===== src/rtl/in_capture_unit_if.sv =====
// Bus between the IN-capture unit and its surroundings: controller request,
// board button/switches, and the captured word with its handshake/status bits.
interface in_capture_unit_if #(
  parameter int SW_WIDTH = 16
);
  logic                in_req;
  logic                button_in;
  logic [SW_WIDTH-1:0] switches;
  logic [31:0]         in_data;
  logic                in_valid;
  logic                stall;
  logic                waiting;
  logic                btn_level;

  modport master (
    output in_req, button_in, switches,
    input  in_data, in_valid, stall, waiting, btn_level
  );

  modport slave (
    input  in_req, button_in, switches,
    output in_data, in_valid, stall, waiting, btn_level
  );
endinterface


===== src/rtl/in_capture_unit.sv =====
// Synchronises and debounces the confirm button, stalls the core during an IN
// instruction and captures the extended switch word on a clean press.
module in_capture_unit #(
  parameter int DEBOUNCE_CYCLES = 16,
  parameter int SW_WIDTH        = 16,
  parameter bit SIGN_EXT        = 1'b1
) (
  input logic               clock,
  input logic               rst,
  in_capture_unit_if.slave  bus
);
  localparam int            CW       = $clog2(DEBOUNCE_CYCLES) + 1;
  localparam logic [CW-1:0] CNT_LAST = CW'(DEBOUNCE_CYCLES - 1);

  typedef enum logic [1:0] {
    IDLE,
    WAIT_RELEASE,
    WAIT_PRESS,
    CAPTURE
  } state_t;

  state_t        state, next_state;
  logic          sync1, sync2;
  logic [CW-1:0] cnt;
  logic          level;
  logic          valid_q;
  logic [31:0]   data_q;
  logic [31:0]   ext_word;

  always_ff @(posedge clock or negedge rst) begin
    if (!rst) begin
      sync1 <= 1'b0;
      sync2 <= 1'b0;
    end else begin
      sync1 <= bus.button_in;
      sync2 <= sync1;
    end
  end

  // Level flips only after DEBOUNCE_CYCLES consecutive disagreeing samples.
  always_ff @(posedge clock or negedge rst) begin
    if (!rst) begin
      cnt   <= '0;
      level <= 1'b0;
    end else if (sync2 == level) begin
      cnt <= '0;
    end else if (cnt == CNT_LAST) begin
      cnt   <= '0;
      level <= ~level;
    end else begin
      cnt <= cnt + CW'(1);
    end
  end

  always_comb begin
    ext_word               = '0;
    ext_word[SW_WIDTH-1:0] = bus.switches;
    for (int unsigned i = SW_WIDTH; i < 32; i++) begin
      ext_word[i] = SIGN_EXT & bus.switches[SW_WIDTH-1];
    end
  end

  always_comb begin
    next_state = state;
    unique case (state)
      IDLE: begin
        if (bus.in_req) next_state = level ? WAIT_RELEASE : WAIT_PRESS;
      end
      WAIT_RELEASE: begin
        if (!level) next_state = bus.in_req ? WAIT_PRESS : IDLE;
      end
      WAIT_PRESS: begin
        // Withdrawal takes priority over a simultaneous press.
        if (!bus.in_req)  next_state = IDLE;
        else if (level)   next_state = CAPTURE;
      end
      CAPTURE: begin
        next_state = WAIT_RELEASE;
      end
      default: next_state = IDLE;
    endcase
  end

  always_ff @(posedge clock or negedge rst) begin
    if (!rst) begin
      state   <= IDLE;
      valid_q <= 1'b0;
      data_q  <= '0;
    end else begin
      state   <= next_state;
      valid_q <= (next_state == CAPTURE);
      if (next_state == CAPTURE) data_q <= ext_word;
    end
  end

  assign bus.in_data   = data_q;
  assign bus.in_valid  = valid_q;
  assign bus.stall     = rst & bus.in_req & (state != CAPTURE);
  assign bus.waiting   = rst & (state == WAIT_PRESS);
  assign bus.btn_level = level;
endmodule


===== src/flat_wrapper.sv =====
// flat-port wrapper written by rule: the top's interface ports become plain ports
module in_capture_unit_flat 
#(
  parameter int DEBOUNCE_CYCLES = 16,
  parameter int SW_WIDTH        = 16,
  parameter bit SIGN_EXT        = 1'b1
)
  (clock, rst, bus_in_req, bus_button_in, bus_switches, bus_in_data, bus_in_valid, bus_stall, bus_waiting, bus_btn_level);
  in_capture_unit_if #(.SW_WIDTH(SW_WIDTH)) bus_i ();
  input logic clock;
  input logic rst;
  input wire logic [$bits(bus_i.in_req)-1:0] bus_in_req;
  input wire logic [$bits(bus_i.button_in)-1:0] bus_button_in;
  input wire logic [$bits(bus_i.switches)-1:0] bus_switches;
  output wire logic [$bits(bus_i.in_data)-1:0] bus_in_data;
  output wire logic [$bits(bus_i.in_valid)-1:0] bus_in_valid;
  output wire logic [$bits(bus_i.stall)-1:0] bus_stall;
  output wire logic [$bits(bus_i.waiting)-1:0] bus_waiting;
  output wire logic [$bits(bus_i.btn_level)-1:0] bus_btn_level;
  assign bus_i.in_req = bus_in_req;
  assign bus_i.button_in = bus_button_in;
  assign bus_i.switches = bus_switches;
  assign bus_in_data = bus_i.in_data;
  assign bus_in_valid = bus_i.in_valid;
  assign bus_stall = bus_i.stall;
  assign bus_waiting = bus_i.waiting;
  assign bus_btn_level = bus_i.btn_level;
  in_capture_unit #(.DEBOUNCE_CYCLES(DEBOUNCE_CYCLES), .SW_WIDTH(SW_WIDTH), .SIGN_EXT(SIGN_EXT)) u_core (.clock(clock), .rst(rst), .bus(bus_i));
endmodule

===== config.mk =====
export PLATFORM = ihp-sg13g2
export DESIGN_NAME = in_capture_unit_flat
export DESIGN_NICKNAME = d
export VERILOG_FILES = /design/src/rtl/in_capture_unit_if.sv /design/src/rtl/in_capture_unit.sv /design/src/flat_wrapper.sv
export SDC_FILE = /design/constraint.sdc
export NUM_CORES = 1
export LEC_CHECK = 0
export BUFFER_PORTS_ARGS = -buffer_cell sg13g2_buf_1
export CAP_MARGIN = 10
export CELL_PAD_IN_SITES_DETAIL_PLACEMENT = 1
export CELL_PAD_IN_SITES_GLOBAL_PLACEMENT = 2
export CORE_ASPECT_RATIO = 0.8
export CORE_MARGIN = 20
export CORE_UTILIZATION = 34
export DETAILED_ROUTE_END_ITERATION = 8
export HOLD_SLACK_MARGIN = 0.1
export PLACE_DENSITY_LB_ADDON = 0.1
export SYNTH_ARGS = -nofsm -noshare
export SYNTH_HDL_FRONTEND = slang
export SYNTH_SLANG_ARGS = --single-unit

===== constraint.sdc =====
create_clock -name clock -period 1.3 [get_ports clock]
set_input_delay 0.065 -clock clock [delete_from_list [all_inputs] [get_ports clock]]
set_output_delay 0.065 -clock clock [all_outputs]
set_load 0.02 [all_outputs]

==> results_dict.tcl, run 1 <==
set metrics [dict create \
    vias 765 \
    antenna-diode-count 0 \
    wirelength_um 4130 \
    cts_buffer_depth 2 \
    crit_fanout 8 \
    startpoint_type "input pin" \
    wl_per_cell_um 26.8 \
    drt-pass1-iter-count 3 \
    synthCells 85 \
    cts_tree "done" \
    die_h_um 110 \
    n_fill_cell 362 \
    synth-seq-cells 27 \
    drv_slew 0 \
    ant_nets 0 \
    yosysWarnings 1 \
    port_buffers 55 \
    track_usage 0.0427 \
    clk_latency_ns 0.19 \
    irDropWorstVdd_mv 2.48 \
    critPathCaptureType "register" \
    synth_top_area_frac 0.642 \
    maxCapViolations 0 \
    cts_num_sinks 27 \
    drtIter0Drc 24 \
    drive_gt1_frac 0.104 \
    die-area_um2 13900 \
    grt_start_max_net_pins 9 \
    grt_pass1_wl_um 6460 \
    nets 175 \
    yosysUniqueCellTypes 18 \
    period_share 0.836 \
    final_cell_mix "buf_1, dfrbpq_1, dlygate4sd3_1" \
    yosysSeqAreaShare 0.642 \
    clk_pin_slew_ns 0.05 \
    netlist_top_cells_area "dfrbpq_1, mux2_1, mux2_2, buf_1, buf_16" \
    drt-metal2-wl_um 2100 \
    power.leakage_nw 183 \
    gr-total-overflow 0 \
    io_pins 56 \
    post_synth.cell_area_avg_um2 24.2 \
    fin_setup_tns_ns 0 \
    placed_cells 130 \
    yosysTopAreaCell "dfrbpq_1" \
    dp_hpwl_um 3270 \
    postCtsSetupBuffers 0 \
    tightest_slew_ns 0.215 \
    cts.hold.buffers_added 18 \
    crit_required_ns 1.38 \
    relSlewSlack 0.914 \
    synth-main-ff-cell "dfrbpq_1" \
    initial_utilization 0.369 \
    routed_via_density 4.97 \
    p_per_area_nw_per_um2 563 \
    setup-violations-final 0 \
    wl_metal3_um 2030 \
    core-area_um2 5580 \
    power_mw 1.53 \
    syn-num-nets 105 \
    path_class "input pin to register" \
    status "finished, final reports clean" \
    rsz0062_at_grt "no" \
    hold_violations 0 \
    arrival_ns 1.16 \
    final_common_cell "buf_1" \
    metal4_length_um 5 \
    antenna_found_initial 0 \
    root_buffer "buf_4" \
    fin_skew_ns 0.00109 \
    final_util 0.486 \
    rr_startpoint "u_core.state[1]" \
    cts_made_buffers 5 \
    std_cell_rows 17 \
    die_width_um 127 \
    h-tree-depth 2 \
    worstHoldStart "u_core.sync1" \
    netlist_area_um2 2060 \
    hold_class "register to register" \
    gp_congestion 0.530 \
    fmax_mhz 920 \
    crit_start "bus_in_req" \
    area_growth_pct 31.5 \
    drv_fanout 0 \
    drc_errors 0 \
    taps 0 \
    fin_cells 154 \
    cts_resized 0 \
    grt_pass1_vias 894 \
    final.min_clock_period_ns 1.09 \
]
[critical path, stage by stage]
cell and delay (ns):
dlygate4sd3_1 0.35, buf_1 0.11, and3_1 0.25, buf_2 0.20, mux2_1 0.19
[kinds of logic after synthesis]
group	count (synthesis)	synth area share
xor+xnor	4	0.0282
mux	17	0.156
flops	27	0.642
simple gates	18	0.0801
buf+inv	18	0.0898
compound gates	1	0.00440
[sequential cells by signal, summed over array words and instances, names as in the netlist]
name,flops
u_core.cnt,5
u_core.sync2,1
u_core.sync1,1
u_core.bus.btn_level,1
u_core.bus.in_valid,1
u_core.state,2
u_core.bus.in_data,16
[per-layer routing]
layer,GRT usage,part of all wire,vias up
Metal1,-,-,428
Metal2,0.101,0.51,333
Metal3,0.0731,0.49,4
Metal4,0,0.0012,0
Metal5,0,0,-
[final cells by class]
class                           instances  area (um2)  area share
Timing Repair Buffer                   81         757       0.279
Clock buffer                            5        72.6      0.0268
Sequential cell                        27        1320       0.488
Multi-Input combinational cell         40         553       0.204
Clock inverter                          1        5.44     0.00201
[metrics by stage]
stage	hold WS [ns]	area [um2]	setup WS (ns)
floorplan	0.0972	2060	0.445
global placement	0.150	2340	0.286
detailed placement	0.156	2340	0.224
CTS	0.208	2710	0.213
global route	0.218	2710	0.147
finish	0.203	2710	0.213
[cell usage after synthesis (2+ instances only)]
cell / instances
and2_1: 2
mux2_1: 10
buf_1: 16
xor2_1: 2
xnor2_1: 2
and3_1: 3
nor2_1: 5
mux2_2: 7
dfrbpq_1: 27
nand2_1: 3
[final timing paths]
kind                            slack [ns]  cells past startpoint                     to
worst max-delay path                  0.21                      5  u_core.bus.in_data[6]
max in group asynchronous             0.72                      3    u_core.bus.in_valid
worst max register to register        0.23                      4  u_core.bus.in_data[6]
min in group asynchronous             0.21                      1        u_core.state[0]
worst min register to register        0.20                      0           u_core.sync2
worst min-delay path                  0.20                      0           u_core.sync2
[power by group]
part           switching [mW]  internal [mW]
registers             0.00683           1.13
logic                  0.0302         0.0498
clock network           0.165          0.144
Power figures use the tool's default switching activity.
==> inputs of run 2 (changes only) <==
Settings changed: CORE_UTILIZATION 34 to 31.
Clock period 1.3 ns to 1.1 ns, I/O delays scaled along.
==> run 2 against run 1 <==
Against the previous run:
- final cell count up 0.65%
- wire length up 6.5%
- via count increased by 5.9%
- non-clock buffer count grew 1
- die area up 6.3%
- global-route usage is essentially flat
- largest power group unchanged
==> results_dict.tcl, run 2 (synthesis results as in run 1) <==
set metrics [dict create \
    rr_startpoint "u_core.state[1]" \
    final_util 0.440 \
    dpl_worst_slack_ns 0.0968 \
    p_per_area_nw_per_um2 666 \
    die-area_um2 14800 \
    ant_nets 0 \
    tightest_slew_ns 0.223 \
    wirelength_um 4400 \
    fin_skew_ns 0.00216 \
    die_width_um 131 \
    largest_reg_flops 16 \
    r2r_end "u_core.bus.in_data[4]" \
    io_pins 56 \
    drv_slew 0 \
    grt_start_max_net_pins 9 \
    slowest_delay_ns 0.34 \
    irDropWorstVdd_mv 4.51 \
    drv_fanout 0 \
    fmax_mhz 995 \
    power.leakage_nw 222 \
    placed_area_um2 2350 \
    core-area_um2 6170 \
    gp_congestion 0.557 \
    critPathCaptureType "register" \
    drc_errors 0 \
    fin_setup_tns_ns 0 \
    port_buffers 55 \
    wl_per_cell_um 28.4 \
    holdWs_ns 0.174 \
    cts_resized 0 \
    setup-violations-final 0 \
    wl_metal3_um 2210 \
    cts_buffer_depth 2 \
    status "finished, final reports clean" \
    drive_gt1_frac 0.103 \
    clk_latency_ns 0.19 \
    crit_start "bus_in_req" \
    crit_required_ns 1.18 \
    routed_via_density 5.23 \
    n_fill_cell 410 \
    final_area_um2 2720 \
    crit_chain "dlygate4sd3_1, buf_1, and3_1, buf_2, mux2_1" \
    area_growth_pct 31.9 \
    grt_pass1_vias 931 \
    rrSetupSlack_ns 0.10 \
    drt-metal2-wl_um 2190 \
    power_switching_mw 0.245 \
    root_buffer "buf_4" \
    final_cell_mix "buf_1, dfrbpq_1, dlygate4sd3_1" \
    nets 176 \
    p_int_mw 1.57 \
    power_mw 1.81 \
    worstRegToRegCells 4 \
    antenna-diode-count 0 \
    initial_utilization 0.334 \
    hold_violations 0 \
    h-tree-depth 2 \
    postCtsSetupBuffers 0 \
    fin_cells 155 \
    cts_tree "done" \
    clk_pin_slew_ns 0.05 \
    grt_pass1_wl_um 6670 \
    hold_class "input pin to async pin" \
    pwr-share-seq 0.743 \
    crit_slowest_cell "dlygate4sd3_1" \
    drtIter0Drc 17 \
    gr-total-overflow 0 \
    relSlewSlack 0.911 \
    track_usage 0.0428 \
    final_common_cell "buf_1" \
    power_frac_clock 0.204 \
    fin_ws_ns 0.0947 \
    std_cell_rows 18 \
    startpoint_type "input pin" \
    taps 0 \
    dp_hpwl_um 3390 \
    cts_made_buffers 5 \
    p_sw_frac 0.135 \
    vias 810 \
    rsz0062_at_grt "no" \
    arrival_ns 1.09 \
    path_class "input pin to register" \
    combPwrFrac 0.053 \
    drt-pass1-iter-count 2 \
    crit_fanout 8 \
    maxCapViolations 0 \
    placed_cells 131 \
    metal4_length_um 0 \
    die_h_um 113 \
    final.min_clock_period_ns 1.01 \
    cts_num_sinks 27 \
    period_share 0.914 \
    antenna_found_initial 0 \
]
## run 2: area by class of cell
cell class / count / area, um2 / area share
clock buffer: 5 / 72.6 / 0.0267
sequential: 27 / 1320 / 0.487
multi-input combinational: 40 / 553 / 0.204
timing repair buffer: 82 / 764 / 0.281
clock inverter: 1 / 5.44 / 0.00200
## run 2: how the worst max path moves through the flow
| stage | end | cells past startpoint |
|---|---|---|
| floorplan | u_core.bus.in_data[10] | 4 |
| global placement | u_core.bus.in_data[14] | 4 |
| detailed placement | u_core.bus.in_data[4] | 4 |
| CTS | u_core.bus.in_data[4] | 4 |
| global route | u_core.bus.in_data[7] | 4 |
| finish | u_core.bus.in_data[4] | 5 |
## run 2: metal layers
metal	GRT usage	vias up	share of wire
Metal5	0	-	0
Metal1	-	429	-
Metal4	0	0	0
Metal2	0.102	381	0.50
Metal3	0.0734	0	0.50
## run 2: timing repair
| action | CTS | global route |
|---|---|---|
| endpoints found under the hold margin | 18 | 0 |
| setup endpoints to repair | 0 | 0 |
| hold buffers | 18 | 0 |
## run 2: power by group through the flow
stage	Sequential, mW	Combinational [mW]	Clock (mW)
after floorplan	1.36	0.0185	0
after global placement	1.36	0.0576	0
after detailed placement	1.36	0.0591	0
after CTS	1.34	0.0980	0.389
after global routing	1.34	0.105	0.419
final	1.35	0.0968	0.370
## run 2: worst max-delay path: cells and delay by family
kind	cells	cell delay, ns
buffers and inverters	3	0.63
AND/OR/NAND/NOR	1	0.21
multiplexers	1	0.18
==> inputs of run 3 (changes only) <==
Settings changed: ABC_AREA set to 1, CORE_UTILIZATION 31 to 29.
==> run 3 against run 2 <==
Against the previous run:
- die area grew 7.5%
- via count grew 21%
- wire length grew 6.9%
- clock power is essentially flat
- non-clock buffer count grew 4
- combinational power grew 14%
- global-route usage shrank 0.072 points
- critical path type unchanged
- fmax shrank 0.92%
- register-to-register slack gained 0.05 ns
- final cell count grew 29%
==> results_dict.tcl, run 3 <==
set metrics [dict create \
    yosysWarnings 1 \
    p_int_mw 1.57 \
    grt_pass1_vias 1106 \
    hold_violations 0 \
    drtIter0Drc 45 \
    crit_slowest_cell "dlygate4sd3_1" \
    drt-pass1-iter-count 4 \
    combPwrFrac 0.060 \
    postCtsSetupBuffers 0 \
    irDropWorstVdd_mv 3.71 \
    io_pins 56 \
    final.min_clock_period_ns 1.01 \
    ant_nets 0 \
    port_buffers 55 \
    die-area_um2 15900 \
    routed_via_density 4.92 \
    placed_area_um2 2440 \
    dp_hpwl_um 3820 \
    synth_xor_area_frac 0.00677 \
    period_share 0.922 \
    final_cell_mix "buf_1, dfrbpq_1, inv_1" \
    synth_common_cells "dfrbpq_1, inv_1, nand2_1" \
    crit_required_ns 1.16 \
    tightest_slew_ns 0.212 \
    arrival_ns 1.08 \
    synth_top_area_frac 0.617 \
    slowest_delay_ns 0.34 \
    netlist_area_um2 2140 \
    clk_pin_slew_ns 0.05 \
    yosysTopAreaCell "dfrbpq_1" \
    die_width_um 136 \
    cts_num_sinks 27 \
    yosysUniqueCellTypes 16 \
    metal4_length_um 3 \
    root_buffer "buf_4" \
    status "finished, final reports clean" \
    synth-simple-area-share 0.133 \
    cts_made_buffers 5 \
    wirelength_um 4710 \
    final_area_um2 2810 \
    syn-num-nets 148 \
    drv_slew 0 \
    setup-violations-final 0 \
    grt_pass1_wl_um 7130 \
    clk_latency_ns 0.19 \
    grt_start_max_net_pins 9 \
    pwr-share-seq 0.738 \
    dpl_worst_slack_ns 0.132 \
    die_h_um 117 \
    power_frac_clock 0.202 \
    power.leakage_nw 248 \
    crit_fanout 8 \
    final_common_cell "buf_1" \
    drv_fanout 0 \
    fin_ws_ns 0.0853 \
    maxCapViolations 0 \
    area_growth_pct 31.1 \
    synth-seq-cells 27 \
    hold_class "input pin to async pin" \
    drc_errors 0 \
    fin_setup_tns_ns 0 \
    power_switching_mw 0.253 \
    core-area_um2 6860 \
    yosysSeqAreaShare 0.617 \
    fmax_mhz 985 \
    wl_per_cell_um 23.5 \
    largest_reg_flops 16 \
    cts_tree "done" \
    nets 221 \
    cts_buffer_depth 2 \
    wl_metal3_um 2370 \
    initial_utilization 0.313 \
    post_synth.cell_area_avg_um2 16.8 \
    crit_path_frequent_cell "buf_1" \
    synth_compound_gate_area_share 0.0888 \
    gr-total-overflow 0 \
    synthMuxAreaShare 0 \
    std_cell_rows 19 \
    synth_comb_area_leader "buffers and inverters" \
    critPathCaptureType "register" \
    netlist_top_cells_area "dfrbpq_1, o21ai_1, nand2_1, inv_1, buf_1" \
    n_fill_cell 497 \
    taps 0 \
    worstRegToRegCells 4 \
    fin_skew_ns 0.00369 \
    path_class "input pin to register" \
    crit_chain "dlygate4sd3_1, buf_1, nand4_1, buf_2, buf_1, o21ai_1" \
    antenna-diode-count 0 \
    track_usage 0.0421 \
    h-tree-depth 2 \
    relSlewSlack 0.915 \
    synth-main-ff-cell "dfrbpq_1" \
    synthCells 128 \
    startpoint_type "input pin" \
    vias 983 \
    rsz0062_at_grt "no" \
    gp_congestion 0.539 \
    antenna_found_initial 0 \
    drt-metal2-wl_um 2340 \
    p_per_area_nw_per_um2 649 \
    p_sw_frac 0.138 \
    drive_gt1_frac 0.0400 \
    synth_most_common_cell "dfrbpq_1" \
]
==> run 3: path summary, 6_finish.rpt <==
| kind | start | to | slack (ns) |
|---|---|---|---|
| worst max register to register | u_core.bus.btn_level | u_core.bus.in_data[6] | 0.15 |
| worst max-delay path | bus_in_req | u_core.bus.in_data[6] | 0.09 |
| worst min register to register | u_core.sync1 | u_core.sync2 | 0.20 |
| worst min-delay path | rst | u_core.bus.in_data[1] | 0.16 |
| min in group clock | u_core.sync1 | u_core.sync2 | 0.20 |
| max in group asynchronous | rst | u_core.bus.in_data[9] | 0.55 |
==> run 3: repair_timing <==
action                                 CTS  global route
setup endpoints to repair                0            10
endpoints found under the hold margin   19             0
gates resized for setup                  0             1
hold buffers                            18             0
==> run 3: through the flow <==
step                      hold WS (ns)  total power, mW  instances   util
after floorplan                 0.0872             1.39        128      -
after global placement           0.148             1.44        176  0.355
after detailed placement         0.150             1.44        176  0.355
after CTS                        0.151             1.85        200  0.410
after global routing             0.164             1.89        200  0.410
final                            0.157             1.82        200  0.410
==> run 3: logic make-up after synthesis <==
group / count (synthesis)
xor gates and xnor gates: 1
and+or+nand+nor: 36
buffers and inverters: 43
AOI/OAI and AO/OA: 21
DFF: 27
==> run 3: final cells by class <==
| cell class | count | area [um2] | area share |
|---|---|---|---|
| Clock buffer | 5 | 72.6 | 0.0258 |
| Clock inverter | 1 | 5.44 | 0.00194 |
| Inverter | 23 | 131 | 0.0465 |
| Multi-Input combinational cell | 58 | 490 | 0.174 |
| Sequential cell | 27 | 1320 | 0.470 |
| Timing Repair Buffer | 86 | 791 | 0.281 |
==> run 3: metal layers <==
layer,part of all wire,vias up,GRT usage
Metal4,0.00064,0,0
Metal1,-,547,-
Metal3,0.50,2,0.0754
Metal2,0.50,434,0.0946
Metal5,0,-,0
==> run 3: critical path, delay by kind of cell <==
family	cells	cell delay (ns)
AOI/OAI and AO/OA	1	0.10
buffers and inverters	4	0.74
and+or+nand+nor	1	0.17
==> run 3: power groups by stage <==
stage | clock network, mW | registers [mW] | logic, mW
after floorplan | 0 | 1.37 | 0.0269
after global placement | 0 | 1.36 | 0.0705
after detailed placement | 0 | 1.37 | 0.0720
after CTS | 0.390 | 1.35 | 0.111
after global routing | 0.420 | 1.35 | 0.121
final | 0.368 | 1.35 | 0.110
